==> src/rtl/pipe_pkg.sv <==
// Shared definitions for the generic pipeline-stage register: stage state
// encoding and the field layout of each inter-stage payload bundle.
package pipe_pkg;

    // Stage occupancy, encoded as {skid_valid, main_valid}; 2'b10 is unused.
    typedef enum logic [1:0] {
        ST_EMPTY = 2'b00,
        ST_FULL  = 2'b01,
        ST_SKID  = 2'b11
    } stage_state_t;

    localparam int unsigned XLEN       = 32;
    localparam int unsigned REG_ADDR_W = 5;

    // ---------------------------------------------------------------
    // IF/ID bundle: {pc, instr, pcPlus4}
    // ---------------------------------------------------------------
    localparam int unsigned IFID_PCPLUS4_LSB = 0;
    localparam int unsigned IFID_PCPLUS4_W   = XLEN;
    localparam int unsigned IFID_INSTR_LSB   = IFID_PCPLUS4_LSB + IFID_PCPLUS4_W;
    localparam int unsigned IFID_INSTR_W     = XLEN;
    localparam int unsigned IFID_PC_LSB      = IFID_INSTR_LSB + IFID_INSTR_W;
    localparam int unsigned IFID_PC_W        = XLEN;
    localparam int unsigned IFID_W           = IFID_PC_LSB + IFID_PC_W;

    // ---------------------------------------------------------------
    // ID/EX bundle: {rs1, rs2, pc, rdAddr, immExt, pcPlus4}
    // ---------------------------------------------------------------
    localparam int unsigned IDEX_PCPLUS4_LSB = 0;
    localparam int unsigned IDEX_PCPLUS4_W   = XLEN;
    localparam int unsigned IDEX_IMMEXT_LSB  = IDEX_PCPLUS4_LSB + IDEX_PCPLUS4_W;
    localparam int unsigned IDEX_IMMEXT_W    = XLEN;
    localparam int unsigned IDEX_RDADDR_LSB  = IDEX_IMMEXT_LSB + IDEX_IMMEXT_W;
    localparam int unsigned IDEX_RDADDR_W    = REG_ADDR_W;
    localparam int unsigned IDEX_PC_LSB      = IDEX_RDADDR_LSB + IDEX_RDADDR_W;
    localparam int unsigned IDEX_PC_W        = XLEN;
    localparam int unsigned IDEX_RS2_LSB     = IDEX_PC_LSB + IDEX_PC_W;
    localparam int unsigned IDEX_RS2_W       = XLEN;
    localparam int unsigned IDEX_RS1_LSB     = IDEX_RS2_LSB + IDEX_RS2_W;
    localparam int unsigned IDEX_RS1_W       = XLEN;
    localparam int unsigned IDEX_W           = IDEX_RS1_LSB + IDEX_RS1_W;

    // ---------------------------------------------------------------
    // EX/MEM bundle: {aluResult, writeData, pcPlus4, rdAddr}
    // ---------------------------------------------------------------
    localparam int unsigned EXMEM_RDADDR_LSB  = 0;
    localparam int unsigned EXMEM_RDADDR_W    = REG_ADDR_W;
    localparam int unsigned EXMEM_PCPLUS4_LSB = EXMEM_RDADDR_LSB + EXMEM_RDADDR_W;
    localparam int unsigned EXMEM_PCPLUS4_W   = XLEN;
    localparam int unsigned EXMEM_WDATA_LSB   = EXMEM_PCPLUS4_LSB + EXMEM_PCPLUS4_W;
    localparam int unsigned EXMEM_WDATA_W     = XLEN;
    localparam int unsigned EXMEM_ALU_LSB     = EXMEM_WDATA_LSB + EXMEM_WDATA_W;
    localparam int unsigned EXMEM_ALU_W       = XLEN;
    localparam int unsigned EXMEM_W           = EXMEM_ALU_LSB + EXMEM_ALU_W;

    // ---------------------------------------------------------------
    // MEM/WB bundle: {aluResult, readData, pcPlus4, rdAddr}
    // ---------------------------------------------------------------
    localparam int unsigned MEMWB_RDADDR_LSB  = 0;
    localparam int unsigned MEMWB_RDADDR_W    = REG_ADDR_W;
    localparam int unsigned MEMWB_PCPLUS4_LSB = MEMWB_RDADDR_LSB + MEMWB_RDADDR_W;
    localparam int unsigned MEMWB_PCPLUS4_W   = XLEN;
    localparam int unsigned MEMWB_RDATA_LSB   = MEMWB_PCPLUS4_LSB + MEMWB_PCPLUS4_W;
    localparam int unsigned MEMWB_RDATA_W     = XLEN;
    localparam int unsigned MEMWB_ALU_LSB     = MEMWB_RDATA_LSB + MEMWB_RDATA_W;
    localparam int unsigned MEMWB_ALU_W       = XLEN;
    localparam int unsigned MEMWB_W           = MEMWB_ALU_LSB + MEMWB_ALU_W;

    // Assemble an ID/EX payload in the bit order defined above.
    function automatic logic [IDEX_W-1:0] idex_pack(
        input logic [XLEN-1:0]       rs1,
        input logic [XLEN-1:0]       rs2,
        input logic [XLEN-1:0]       pc,
        input logic [REG_ADDR_W-1:0] rd_addr,
        input logic [XLEN-1:0]       imm_ext,
        input logic [XLEN-1:0]       pc_plus4
    );
        return {rs1, rs2, pc, rd_addr, imm_ext, pc_plus4};
    endfunction

endpackage

==> src/rtl/pipe_skid_stage_sat_counter.sv <==
// Event counter with optional saturation at all-ones; cleared only by reset.
module sat_counter #(
    parameter int unsigned W        = 32,
    parameter bit          SATURATE = 1'b1
) (
    input  logic         clk,
    input  logic         reset,
    input  logic         inc,
    output logic [W-1:0] count
);

    localparam logic [W-1:0] ONE = {{(W-1){1'b0}}, 1'b1};

    // Count qualifying cycles; hold at all-ones when saturating, else wrap
    always_ff @(posedge clk or posedge reset) begin
        if (reset) begin
            count <= '0;
        end else if (inc) begin
            if (!(SATURATE && (count == '1))) begin
                count <= count + ONE;
            end
        end
    end

endmodule

==> src/rtl/pipe_skid_stage.sv <==
// Generic valid/ready pipeline-stage register with a two-entry skid buffer,
// synchronous flush, and stall/transfer performance counters.
module pipe_skid_stage
    import pipe_pkg::*;
#(
    parameter int unsigned PAYLOAD_W = 165,
    parameter int unsigned CNT_W     = 32
) (
    input  logic                 clk,
    input  logic                 reset,
    input  logic                 in_valid,
    output logic                 in_ready,
    input  logic [PAYLOAD_W-1:0] in_data,
    input  logic                 flush,
    output logic                 out_valid,
    input  logic                 out_ready,
    output logic [PAYLOAD_W-1:0] out_data,
    output logic [CNT_W-1:0]     stall_cnt,
    output logic [CNT_W-1:0]     xfer_cnt
);

    stage_state_t         state;
    logic [PAYLOAD_W-1:0] main_data;
    logic [PAYLOAD_W-1:0] skid_data;
    logic                 main_valid;
    logic                 skid_valid;
    logic                 accept;
    logic                 take;

    // The state register doubles as the two valid bits, so in_ready and
    // out_valid come straight from flops.
    assign main_valid = state[0];
    assign skid_valid = state[1];
    assign in_ready   = ~skid_valid;
    assign out_valid  = main_valid;
    assign out_data   = main_data;

    assign accept = in_valid & in_ready;
    assign take   = out_valid & out_ready;

    // Stage FSM: moves payloads between input, skid and main registers;
    // any register whose valid bit drops is zeroed in the same edge.
    always_ff @(posedge clk or posedge reset) begin
        if (reset) begin
            state     <= ST_EMPTY;
            main_data <= '0;
            skid_data <= '0;
        end else if (flush) begin
            state     <= ST_EMPTY;
            main_data <= '0;
            skid_data <= '0;
        end else begin
            case (state)
                ST_EMPTY: begin
                    if (accept) begin
                        state     <= ST_FULL;
                        main_data <= in_data;
                    end
                end
                ST_FULL: begin
                    if (accept && take) begin
                        main_data <= in_data;
                    end else if (accept) begin
                        state     <= ST_SKID;
                        skid_data <= in_data;
                    end else if (take) begin
                        state     <= ST_EMPTY;
                        main_data <= '0;
                    end
                end
                ST_SKID: begin
                    if (take) begin
                        state     <= ST_FULL;
                        main_data <= skid_data;
                        skid_data <= '0;
                    end
                end
                default: begin
                    state     <= ST_EMPTY;
                    main_data <= '0;
                    skid_data <= '0;
                end
            endcase
        end
    end

    // The skid entry must never be occupied while main is empty
    assert property (@(posedge clk) disable iff (reset)
        !(skid_valid && !main_valid));

    sat_counter #(
        .W        (CNT_W),
        .SATURATE (1'b1)
    ) u_stall_cnt (
        .clk   (clk),
        .reset (reset),
        .inc   (out_valid & ~out_ready),
        .count (stall_cnt)
    );

    sat_counter #(
        .W        (CNT_W),
        .SATURATE (1'b0)
    ) u_xfer_cnt (
        .clk   (clk),
        .reset (reset),
        .inc   (take),
        .count (xfer_cnt)
    );

endmodule

==> config.mk <==
export PLATFORM = asap7
export DESIGN_NAME = pipe_skid_stage
export DESIGN_NICKNAME = d
export VERILOG_FILES = /design/src/rtl/pipe_pkg.sv /design/src/rtl/pipe_skid_stage_sat_counter.sv /design/src/rtl/pipe_skid_stage.sv
export SDC_FILE = /design/constraint.sdc
export NUM_CORES = 1
export LEC_CHECK = 0
export ABC_AREA = 0
export BUFFER_PORTS_ARGS = -buffer_cell BUFx2_ASAP7_75t_R
export CAP_MARGIN = 20
export CORE_ASPECT_RATIO = 2
export CORE_MARGIN = 1
export CORE_UTILIZATION = 45
export CORNER = TC
export CTS_CLUSTER_DIAMETER = 8
export DETAILED_ROUTE_END_ITERATION = 8
export GPL_TIMING_DRIVEN = 0
export PLACE_DENSITY = 0.7
export SKIP_LAST_GASP = 1
export SYNTH_ARGS = -nofsm -noshare
export SYNTH_HDL_FRONTEND = slang
export SYNTH_SLANG_ARGS = --single-unit
export TNS_END_PERCENT = 1
==> constraint.sdc <==
# times in ps, capacitances in fF
create_clock -name clk -period 1250 [get_ports clk]
set_clock_uncertainty 5 [all_clocks]
set_input_delay 187.5 -clock clk [delete_from_list [all_inputs] [get_ports clk]]
set_output_delay 187.5 -clock clk [all_outputs]
set_load 2 [all_outputs]
==> metrics.txt, run 1 <==
CP required=1058 ps; largest net degree at the start of global routing=99; M3 Wirelength=3553 um; clock net sink count=396; Die Ht=37.54 um; via total after detailed routing=20152; routed length on M2=2322 um; worst endpoint data arrival time=229 ps; sum of M4 wire segment lengths after detailed routing=882 um; Synth area leader=DFFASRHQNx1; all-layer global routing usage=0.1107; peak ir drop on the vdd network=0.001177 V; Hold Crit Class=reg2reg; Port-buffer cells=399; Crit Reg-Reg Startpoint=u_stall_cnt.count[3]$_DFFE_PP0P_; design area=348.2 um2; wire length of the first global-routing pass=10570 um; max-cap check violation count=0; final wirelength=6925 um; Final Max Slew Viols=0; Critical Path Source=u_stall_cnt.count[27]$_DFFE_PP0P_; Cells after Synth=1945; Die Area=742.1 um2; worst rel slew slack=0.1618; Hold WS=50.68 ps; final period demand of the worst path=421.1 ps; area delta synth->final=22.54%; setup-violating endpoint count in the final report=0; detailed-route vias per instance=6.629; core area=626.5 um2; starting DRC count in detailed routing=430; worst flop-to-flop path endpoint=u_stall_cnt.count[18]$_DFFE_PP0P_; total power density per cell area=2179 nW/um2; delay contributed by the slowest stage of the critical path=79 ps; Static Leak=231.0 nW; R2R depth=6; cell area after synthesis=284.2 um2; post-detailed-placement cell area=340.0 um2; fill cell instance count of the final layout=3285; final core utilization=0.5559; effective utilization at floorplan=0.4536; area share of the largest cell type after synthesis=0.5282; slew at the pin closest to its max-slew limit=268.2 ps; Chip Width=19.77 um; Critical Path, Cell by Cell=INVx1 > BUFx2; post-CTS repair timing setup buffer count=0; post-CTS sizing=0; number of search-and-repair iterations in the first detailed-routing pass=4; source-to-sink clock delay at the later pin of the worst-skew pair=97 ps; count of antenna diodes in the layout=0; Worst Hold Endpoint=out_data[82]$_DFFE_PP0P_; CTS root buffer=BUFx8; Final Cycle Share=0.3368; Fin. Hold Viols=0; ratio of cells with drive above 1 in the final layout=0.2905; cell depth of the worst hold path=1; antenna-violating nets left=0; Post-CTS Hold Buffers=0; floorplan row count=131; total grt overflow=0; syn avg cell area=0.1461 um2; Residual DRC=0; number of distinct library cells after synthesis=24; beginning of the worst hold path=out_data[82]$_DFFE_PP0P_; depth of the CTS H-tree=1; Clock Pin Slew Worst Setup and Hold Paths=30 ps; Routed wire per std cell=2.278 um; largest cells by area after synthesis=DFFASRHQNx1 53%, OAI22x1 8.5%, INVx1 6.2%; kind of end point of the critical path=output pin; via count of the first global-routing pass=19397; number of buffers created by CTS=20; fin cells=3040; biggest fanout along the worst timing path=5; CTS tree=done; total instance count after detailed placement=3005; RSZ-0062 raised after global routing=false; worst-path cell with the longest stage delay=DFFASRHQNx1; crit start category=register; post-synthesis register bit count=396; number of top-level pins=401; sequential area share after synthesis=0.5282; critical path type=reg2out; net count reported at finish=2935; TNS Setup=0 ps; maximum clock rate=2.375 GHz; status=complete, no violations; synthesis warning total=1; buffer depth of the longest clock path=3; setup slack of the worst register-to-register path=904 ps; final RePlAce weighted congestion=0.5778; HPWL after detailed placement=5415 um
==> how the worst max path moves through the flow <==
stage	end	cells past startpoint
after global routing	stall_cnt[24]	2
final	stall_cnt[27]	2
after detailed placement	skid_data[68]$_DFFE_PP0P_	8
after CTS	stall_cnt[24]	2
after floorplan	out_data[0]$_DFFE_PP0P_	1
after global placement	out_data[52]$_DFFE_PP0P_	2
==> logic make-up after synthesis <==
kind of cell | after synthesis | share of synthesized area
buf+inv | 534 | 0.09773
compound gates | 508 | 0.1995
simple gates | 449 | 0.1420
flops | 396 | 0.5282
xor+xnor | 57 | 0.03237
other cells | 1 | 0.0001539
==> stage by stage <==
| step | worst slack (ps) | power, mW |
|---|---|---|
| CTS | 822.5 | 0.7642 |
| finish | 828.9 | 0.7588 |
| global route | 816.2 | 0.7847 |
| detailed placement | 792.5 | 0.5106 |
| floorplan | 514.0 | 0.4504 |
| global placement | 294.9 | 0.5077 |
==> layout make-up <==
| class | count | area, um2 | area share |
|---|---|---|---|
| multi-input cells | 1014 | 106.3 | 0.3051 |
| inverters | 400 | 17.60 | 0.05053 |
| clock buffers | 29 | 7.348 | 0.02110 |
| tie cells | 396 | 17.32 | 0.04974 |
| repair buffers | 403 | 30.84 | 0.08855 |
| flip-flops and latches | 396 | 150.1 | 0.4311 |
| plain buffers | 134 | 10.28 | 0.02952 |
| clock inverters | 6 | 0.8456 | 0.002428 |
| well taps | 262 | 7.640 | 0.02194 |
==> cells in the final DEF (no fill, tap or decap) <==
cell type and instances:
OA21x2 165, DFFASRHQNx1 396, XNOR2x1 4, OAI21x1 5, AOI21x1 2, AND2x2 9
TIEHIx1 396, BUFx10 2, BUFx8 5, INVx4 1, BUFx24 4, OAI22x1 165
AO21x1 170, BUFx16f 18, BUFx2 502, AND5x1 3, OR3x1 35, NOR2x1 15
AND4x1 2, INVx13 1, OR5x1 10, AND3x1 167, BUFx3 35, NOR3x1 3
INVx8 1, CKINVDCx5p33 1, INVx1 399, NAND2x1 168, INVx3 3, OR2x2 6
OA211x2 1, XNOR2x2 53, OR4x1 31
==> flip-flops by register name (all words and copies together), names as in the netlist <==
| signal | count |
|---|---|
| skid_data | 165 |
| out_data | 165 |
| u_stall_cnt.count | 32 |
| u_xfer_cnt.count | 32 |
| state | 2 |
==> layer usage <==
layer,vias up,global-route usage,share of wire
M6,0,0,0
M1,7531,-,-
M7,-,0,0
M2,11228,0.2364,0.34
M4,147,0.04355,0.13
M3,1246,0.2410,0.51
M5,0,0.01939,0.024
==> cells in the mapped netlist (all sizes together) <==
cell	count
NOR2	15
AO21	170
DFFASRHQN	396
NAND2	168
OAI22	165
OAI21	5
OA211	1
BUF	134
OR3	35
INV	400
XNOR2	57
OR2	6
AND5	3
AND3	167
OA21	165
NOR3	3
AND4	2
AOI21	2
TIEHI	1
OR5	10
OR4	31
AND2	9
==> critical path, delay by kind of cell (launching register included) <==
kind                   cells  cell delay (ps)
buffers and inverters      2               57
flip-flops                 1               79
==> power by group <==
group          internal, mW  total, mW  switching [mW]
Combinational        0.0822      0.192           0.109
Clock                 0.125      0.255           0.130
Sequential            0.287      0.312          0.0247
Total                 0.495      0.759           0.264
(Power assumes the default switching activity.)
==> run 2: changes to the inputs <==
- ABC_AREA: 0 -> 1
- PLACE_DENSITY: 0.7 -> 0.69
- clock period: 1250 -> 350 ps (I/O delays scaled with it)
==> run 2 against run 1 <==
- clock-buffer cell count shrank 1
- non-clock buffer count is 435 higher
- via count is 27% higher
- largest cell class is now multi-input combinational cells
- global-route usage rose by 0.85 points
- largest power group is now combinational cells
- worst hold slack lost 45 ps
==> metrics.txt, run 2 <==
combinational cell fraction of total power=0.406; switching power=1.616 mW; source-to-sink clock delay at the later pin of the worst-skew pair=99 ps; Hold Crit Class=in2reg; effective utilization at floorplan=0.4533; Port-buffer cells=400; CP required=429 ps; status=complete, no violations; number of distinct library cells after synthesis=26; Clk pwr share=0.265; post-detailed-placement cell area=395.6 um2; core area=748.5 um2; largest cells by area after synthesis=DFFASRHQNx1 44%, OAI21x1 24%, AOI22x1 7.1%; antenna-violating nets left=0; area share of the largest cell type after synthesis=0.4424; setup-violating endpoint count in the final report=0; design area=437.1 um2; critical path type=reg2reg; Die Area=874.5 um2; final period demand of the worst path=346.3 ps; wire length of the first global-routing pass=13440 um; via count of the first global-routing pass=25017; maximum clock rate=2.888 GHz; worst-case setup margin in the final layout=3.683 ps; final core utilization=0.5839; area occupied by multi-input gates=157.2 um2; slew at the pin closest to its max-slew limit=279.8 ps; area delta synth->final=28.81%; RSZ-0062 raised after global routing=true; most common library cells after synthesis=684 x OAI21x1, 420 x INVx1, 396 x DFFASRHQNx1; Fin. Hold Viols=0; M3 Wirelength=4851 um; HPWL after detailed placement=6787 um; max-cap check violation count=0; Die Ht=40.83 um; peak ir drop on the vdd network=0.004520 V; total power density per cell area=8757 nW/um2; starting DRC count in detailed routing=342; buffer depth of the longest clock path=3; final RePlAce weighted congestion=0.5885; number of buffers created by CTS=23; depth of the CTS H-tree=1; final wirelength=8739 um; routed length on M2=2794 um; Routed wire per std cell=2.246 um; count of antenna diodes in the layout=0; clock net sink count=396; share of total power consumed by net switching=0.4222; kind of end point of the critical path=register; sum of M4 wire segment lengths after detailed routing=911 um; crit start category=register; syn avg cell area=0.1432 um2; detailed-route vias per instance=6.601; Chip Width=21.42 um; setup slack of the worst register-to-register path=4 ps; CTS tree=done; Internal Dissipation=2.211 mW; Final Cycle Share=0.9895; power share of the sequential group=0.329; sequential area share after synthesis=0.4424; post-synthesis register bit count=396; Clock Pin Slew Worst Setup and Hold Paths=20 ps; most frequent cells in the layout=898 x BUFx2, 684 x OAI21x1, 418 x INVx1, 396 x DFFASRHQNx1, 396 x TIEHIx1; Post-synth top flop=DFFASRHQNx1; synthesis warning total=1; net count reported at finish=3762; Final Max Slew Viols=0; cell area after synthesis=339.3 um2; Cells after Synth=2369; post-placement setup slack=-48.64 ps; CTS root buffer=BUFx8; total grt overflow=0; most common library cell in the layout ignoring fill and taps=BUFx2; worst rel slew slack=0.1255; number of search-and-repair iterations in the first detailed-routing pass=4; Synth area leader=DFFASRHQNx1; most used standard cell by instance count after synthesis=OAI21x1; fill cell instance count of the final layout=3867; Hold WS=5.572 ps; number of top-level pins=401; ratio of cells with drive above 1 in the final layout=0.3049; sequential cell area=150.1 um2; share of synthesized flip-flops with an asynchronous set or reset=1.000; Residual DRC=0; Static Leak=315.9 nW; biggest fanout along the worst timing path=10; worst endpoint data arrival time=426 ps; via total after detailed routing=25685; overall power after layout=3.827 mW; floorplan row count=143; all-layer global routing usage=0.1192; largest net degree at the start of global routing=138
run 2: cell types whose count changed after synthesis, sizes merged, moves of 103 or more:
cell   change
AO21     -165
NOR2     +103
OAI22    -165
NAND2    +108
OA21     -165
AND3     -160
OAI21    +679
AOI22    +165
run 2: kinds of logic (layout without fill, tap and decap cells):
| family | after synthesis | in the layout | share of synthesized area |
|---|---|---|---|
| simple gates | 467 | 467 | 0.1281 |
| buf+inv | 590 | 1431 | 0.09462 |
| xor+xnor | 50 | 50 | 0.02363 |
| other cells | 1 | 396 | 0.0001289 |
| compound gates | 865 | 865 | 0.3111 |
| flops | 396 | 396 | 0.4424 |
run 2: layout make-up:
cell class	count	area share
Tap cell	286	0.01908
Clock inverter	10	0.005037
Clock buffer	28	0.01778
Multi-Input combinational cell	1382	0.3597
Inverter	421	0.04270
Timing Repair Buffer	803	0.1375
Tie cell	396	0.03963
Buffer	169	0.03503
Sequential cell	396	0.3435
run 2: repair_timing:
| item | CTS | global route |
|---|---|---|
| gates resized for setup | 25 | 55 |
| hold buffers | 383 | 10 |
| endpoints found under the setup margin | 300 | 316 |
| endpoints found under the hold margin | 367 | 10 |
| gates cloned | 0 | 1 |
| setup buffers | 0 | 5 |
| pin swaps | 0 | 4 |
run 2: worst paths after layout:
| kind | cells past startpoint | end | startpoint |
|---|---|---|---|
| worst max-delay path | 10 | out_data[56]$_DFFE_PP0P_ | state[0]$_DFFE_PP0P_ |
| worst min-delay path | 5 | out_data[23]$_DFFE_PP0P_ | in_data[23] |
| worst max register to register | 10 | out_data[56]$_DFFE_PP0P_ | state[0]$_DFFE_PP0P_ |
| worst min register to register | 3 | out_data[13]$_DFFE_PP0P_ | out_data[13]$_DFFE_PP0P_ |
| max in group asynchronous | 7 | out_data[104]$_DFFE_PP0P_ | reset |
| min in group asynchronous | 5 | skid_data[13]$_DFFE_PP0P_ | reset |
run 2: through the flow:
step,std cells,setup TNS [ps]
2_1_floorplan,2764,0
3_3_place_gp,3450,-44729
3_5_place_dp,3453,-9202
4_1_cts,3874,-519.0
5_1_grt,3891,-845.1
6_report,3891,0
run 2: routing by layer:
metal	global-route usage	part of all wire	vias up
M7	0.0005057	0.00034	-
M6	0	0	2
M5	0.01732	0.020	2
M4	0.03306	0.10	160
M3	0.2820	0.56	1458
M2	0.2406	0.32	14406
M1	-	-	9657
run 2: worst max-delay path, stage by stage, from the launching register on:
cell and delay [ps]:
DFFASRHQNx1 60, BUFx6f 26, INVx4 13, NAND2x2 23, OR3x2 51, NAND2x2 28, NOR2x1 22, NAND2x2 27
BUFx4f 33, BUFx6f 28, OAI21x1 12
run 2: power by group through the flow:
stage | Sequential [mW] | Combinational (mW) | Clock, mW
floorplan | 1.28 | 1.08 | 0
global placement | 1.29 | 1.41 | 0
detailed placement | 1.29 | 1.44 | 0
CTS | 1.26 | 1.54 | 1.03
global route | 1.27 | 1.63 | 1.06
finish | 1.26 | 1.55 | 1.02
==> run 3: changes to the inputs <==
- CELL_PAD_IN_SITES_DETAIL_PLACEMENT: unset -> 0
- CELL_PAD_IN_SITES_GLOBAL_PLACEMENT: unset -> 1
- CORE_UTILIZATION: 45 -> 42
- PLACE_DENSITY: 0.69 -> unset
- PLACE_DENSITY_LB_ADDON: unset -> 0.1
==> run 3 against run 2 <==
- via count rose by 0.37%
- combinational power rose by 3%
- utilization fell by 2.6 points
- global-route usage fell by 0.41 points
- non-clock buffer count rose by 93
- power rose by 3.3%
- critical endpoint is now out_data[69]$_DFFE_PP0P_
- die area rose by 6.6%
- first-iteration DRC count fell by 29%
- largest cell class unchanged
- clock-buffer cell count rose by 4
- clock power rose by 7%
- worst hold slack improved by 0.96 ps
- final cell count rose by 2.8%
==> metrics.txt, run 3 (same netlist as run 2, synthesis figures left out) <==
sequential cell area=150.1 um2; biggest fanout along the worst timing path=10; Critical Path, Cell by Cell=BUFx6f > NOR2x2 > INVx3 > OAI21x1 > BUFx2 > BUFx2 > AOI22x1 > BUFx2 > OAI21x1; Residual DRC=0; final wirelength=8936 um; setup-violating endpoint count in the final report=0; number of top-level pins=401; effective utilization at floorplan=0.4239; worst path buffer plus inverter count=5; slew at the pin closest to its max-slew limit=291.4 ps; area occupied by multi-input gates=157.3 um2; Fin. Hold Viols=0; net count reported at finish=3856; CTS root buffer=BUFx8; number of buffers created by CTS=24; total grt overflow=0; M3 Use GR=0.2673; Clock Pin Slew Worst Setup and Hold Paths=20 ps; via total after detailed routing=25781; Die Ht=42.20 um; Hold WS=6.536 ps; critical path's top delay family=buffers and inverters; critical path type=reg2reg; most common library cell in the layout ignoring fill and taps=BUFx2; ratio of cells with drive above 1 in the final layout=0.3237; largest net degree at the start of global routing=117; RSZ-0062 raised after global routing=true; post-detailed-placement cell area=395.9 um2; worst-path cell with the longest stage delay=DFFASRHQNx1; total instance count after detailed placement=3463; wire length of the first global-routing pass=13820 um; final RePlAce weighted congestion=0.5584; M4 layer usage reported by global route=0.03499; HPWL after detailed placement=7009 um; Global Route M2 Usage=0.2321; depth of the CTS H-tree=1; cell with the most instances on the worst path=BUFx2; max-cap check violation count=0; source-to-sink clock delay at the later pin of the worst-skew pair=97 ps; CTS tree=done; count of antenna diodes in the layout=0; total power density per cell area=8852 nW/um2; final period demand of the worst path=345.3 ps; kind of end point of the critical path=register; Static Leak=326.7 nW; most frequent cells in the layout=986 x BUFx2, 684 x OAI21x1, 418 x INVx1, 396 x DFFASRHQNx1, 396 x TIEHIx1; clock net sink count=396; crit start category=register; maximum clock rate=2.896 GHz; design area=446.4 um2; status=complete, no violations; Final Max Slew Viols=0; Routed wire per std cell=2.234 um; Die Area=932.4 um2; core area=800.6 um2; fill cell instance count of the final layout=4476; delay contributed by the slowest stage of the critical path=62 ps; Port-buffer cells=400; peak ir drop on the vdd network=0.004190 V; buffer depth of the longest clock path=3; number of search-and-repair iterations in the first detailed-routing pass=4; floorplan row count=148; Chip Width=22.10 um; Hold Crit Class=in2reg; area delta synth->final=31.56%; all-layer global routing usage=0.1151; Final Cycle Share=0.9865; final core utilization=0.5576; detailed-route vias per instance=6.445; CP required=419 ps; via count of the first global-routing pass=25573; starting DRC count in detailed routing=243; antenna-violating nets left=0; worst rel slew slack=0.08942; fin cells=4000; busiest layer in global routing=M3; worst endpoint data arrival time=414 ps
[run 3: cell count changes in the layout (fill, tap and decap cells not counted), sizes merged]
cell     delta
BUF        +97
CKINVDC     +2
[run 3: power breakdown]
part	switching, mW	internal (mW)	leakage [nW]
clock network	0.546	0.546	15.6
logic	1.03	0.572	251
registers	0.0778	1.18	60.4
total	1.65	2.30	327
[run 3: metrics by stage]
stage | setup TNS [ps] | power [mW] | worst slack, ps
floorplan | 0 | 2.361 | 24.37
global placement | -46274 | 2.710 | -141.5
detailed placement | -8452 | 2.727 | -45.41
CTS | -71.28 | 3.959 | -5.542
global route | -403.7 | 4.106 | -9.094
finish | 0 | 3.952 | 4.730
[run 3: worst paths after layout]
kind	to	cells past startpoint	from	slack (ps)
setup / recovery	out_data[69]$_DFFE_PP0P_	9	state[0]$_DFFE_PP0P_	5
hold / removal	out_data[23]$_DFFE_PP0P_	5	in_data[23]	7
max in group asynchronous	skid_data[44]$_DFFE_PP0P_	7	reset	83
hold reg to reg	out_data[26]$_DFFE_PP0P_	3	out_data[26]$_DFFE_PP0P_	59
setup reg to reg	out_data[69]$_DFFE_PP0P_	9	state[0]$_DFFE_PP0P_	5
min in group asynchronous	u_stall_cnt.count[21]$_DFFE_PP0P_	5	reset	20
[run 3: final cells by class]
type	count	area share
Tie cell	396	0.03880
Tap cell	296	0.01933
Clock inverter	12	0.006434
Inverter	421	0.04180
Buffer	169	0.03677
Multi-Input combinational cell	1382	0.3523
Sequential cell	396	0.3363
Clock buffer	32	0.01924
Timing Repair Buffer	896	0.1490
[run 3: tightest hold or removal path, stage by stage]
cell and delay [ps]:
BUFx2 15, BUFx2 17, BUFx2 20, AOI22x1 11, OAI21x1 9
[run 3: per-layer routing]
metal  vias up  wire length [um]
M7           -                 0
M6           0                 0
M5           0               204
M4         174               850
M3        1169              4914
M2       14588              2967
M1        9850                 -
[run 3: repair_timing]
action	CTS	global route
setup buffers	0	8
hold buffers	474	11
pin swaps	2	4
resized for setup	48	55
endpoints found under the setup margin	320	306
hold endpoints to repair	430	17
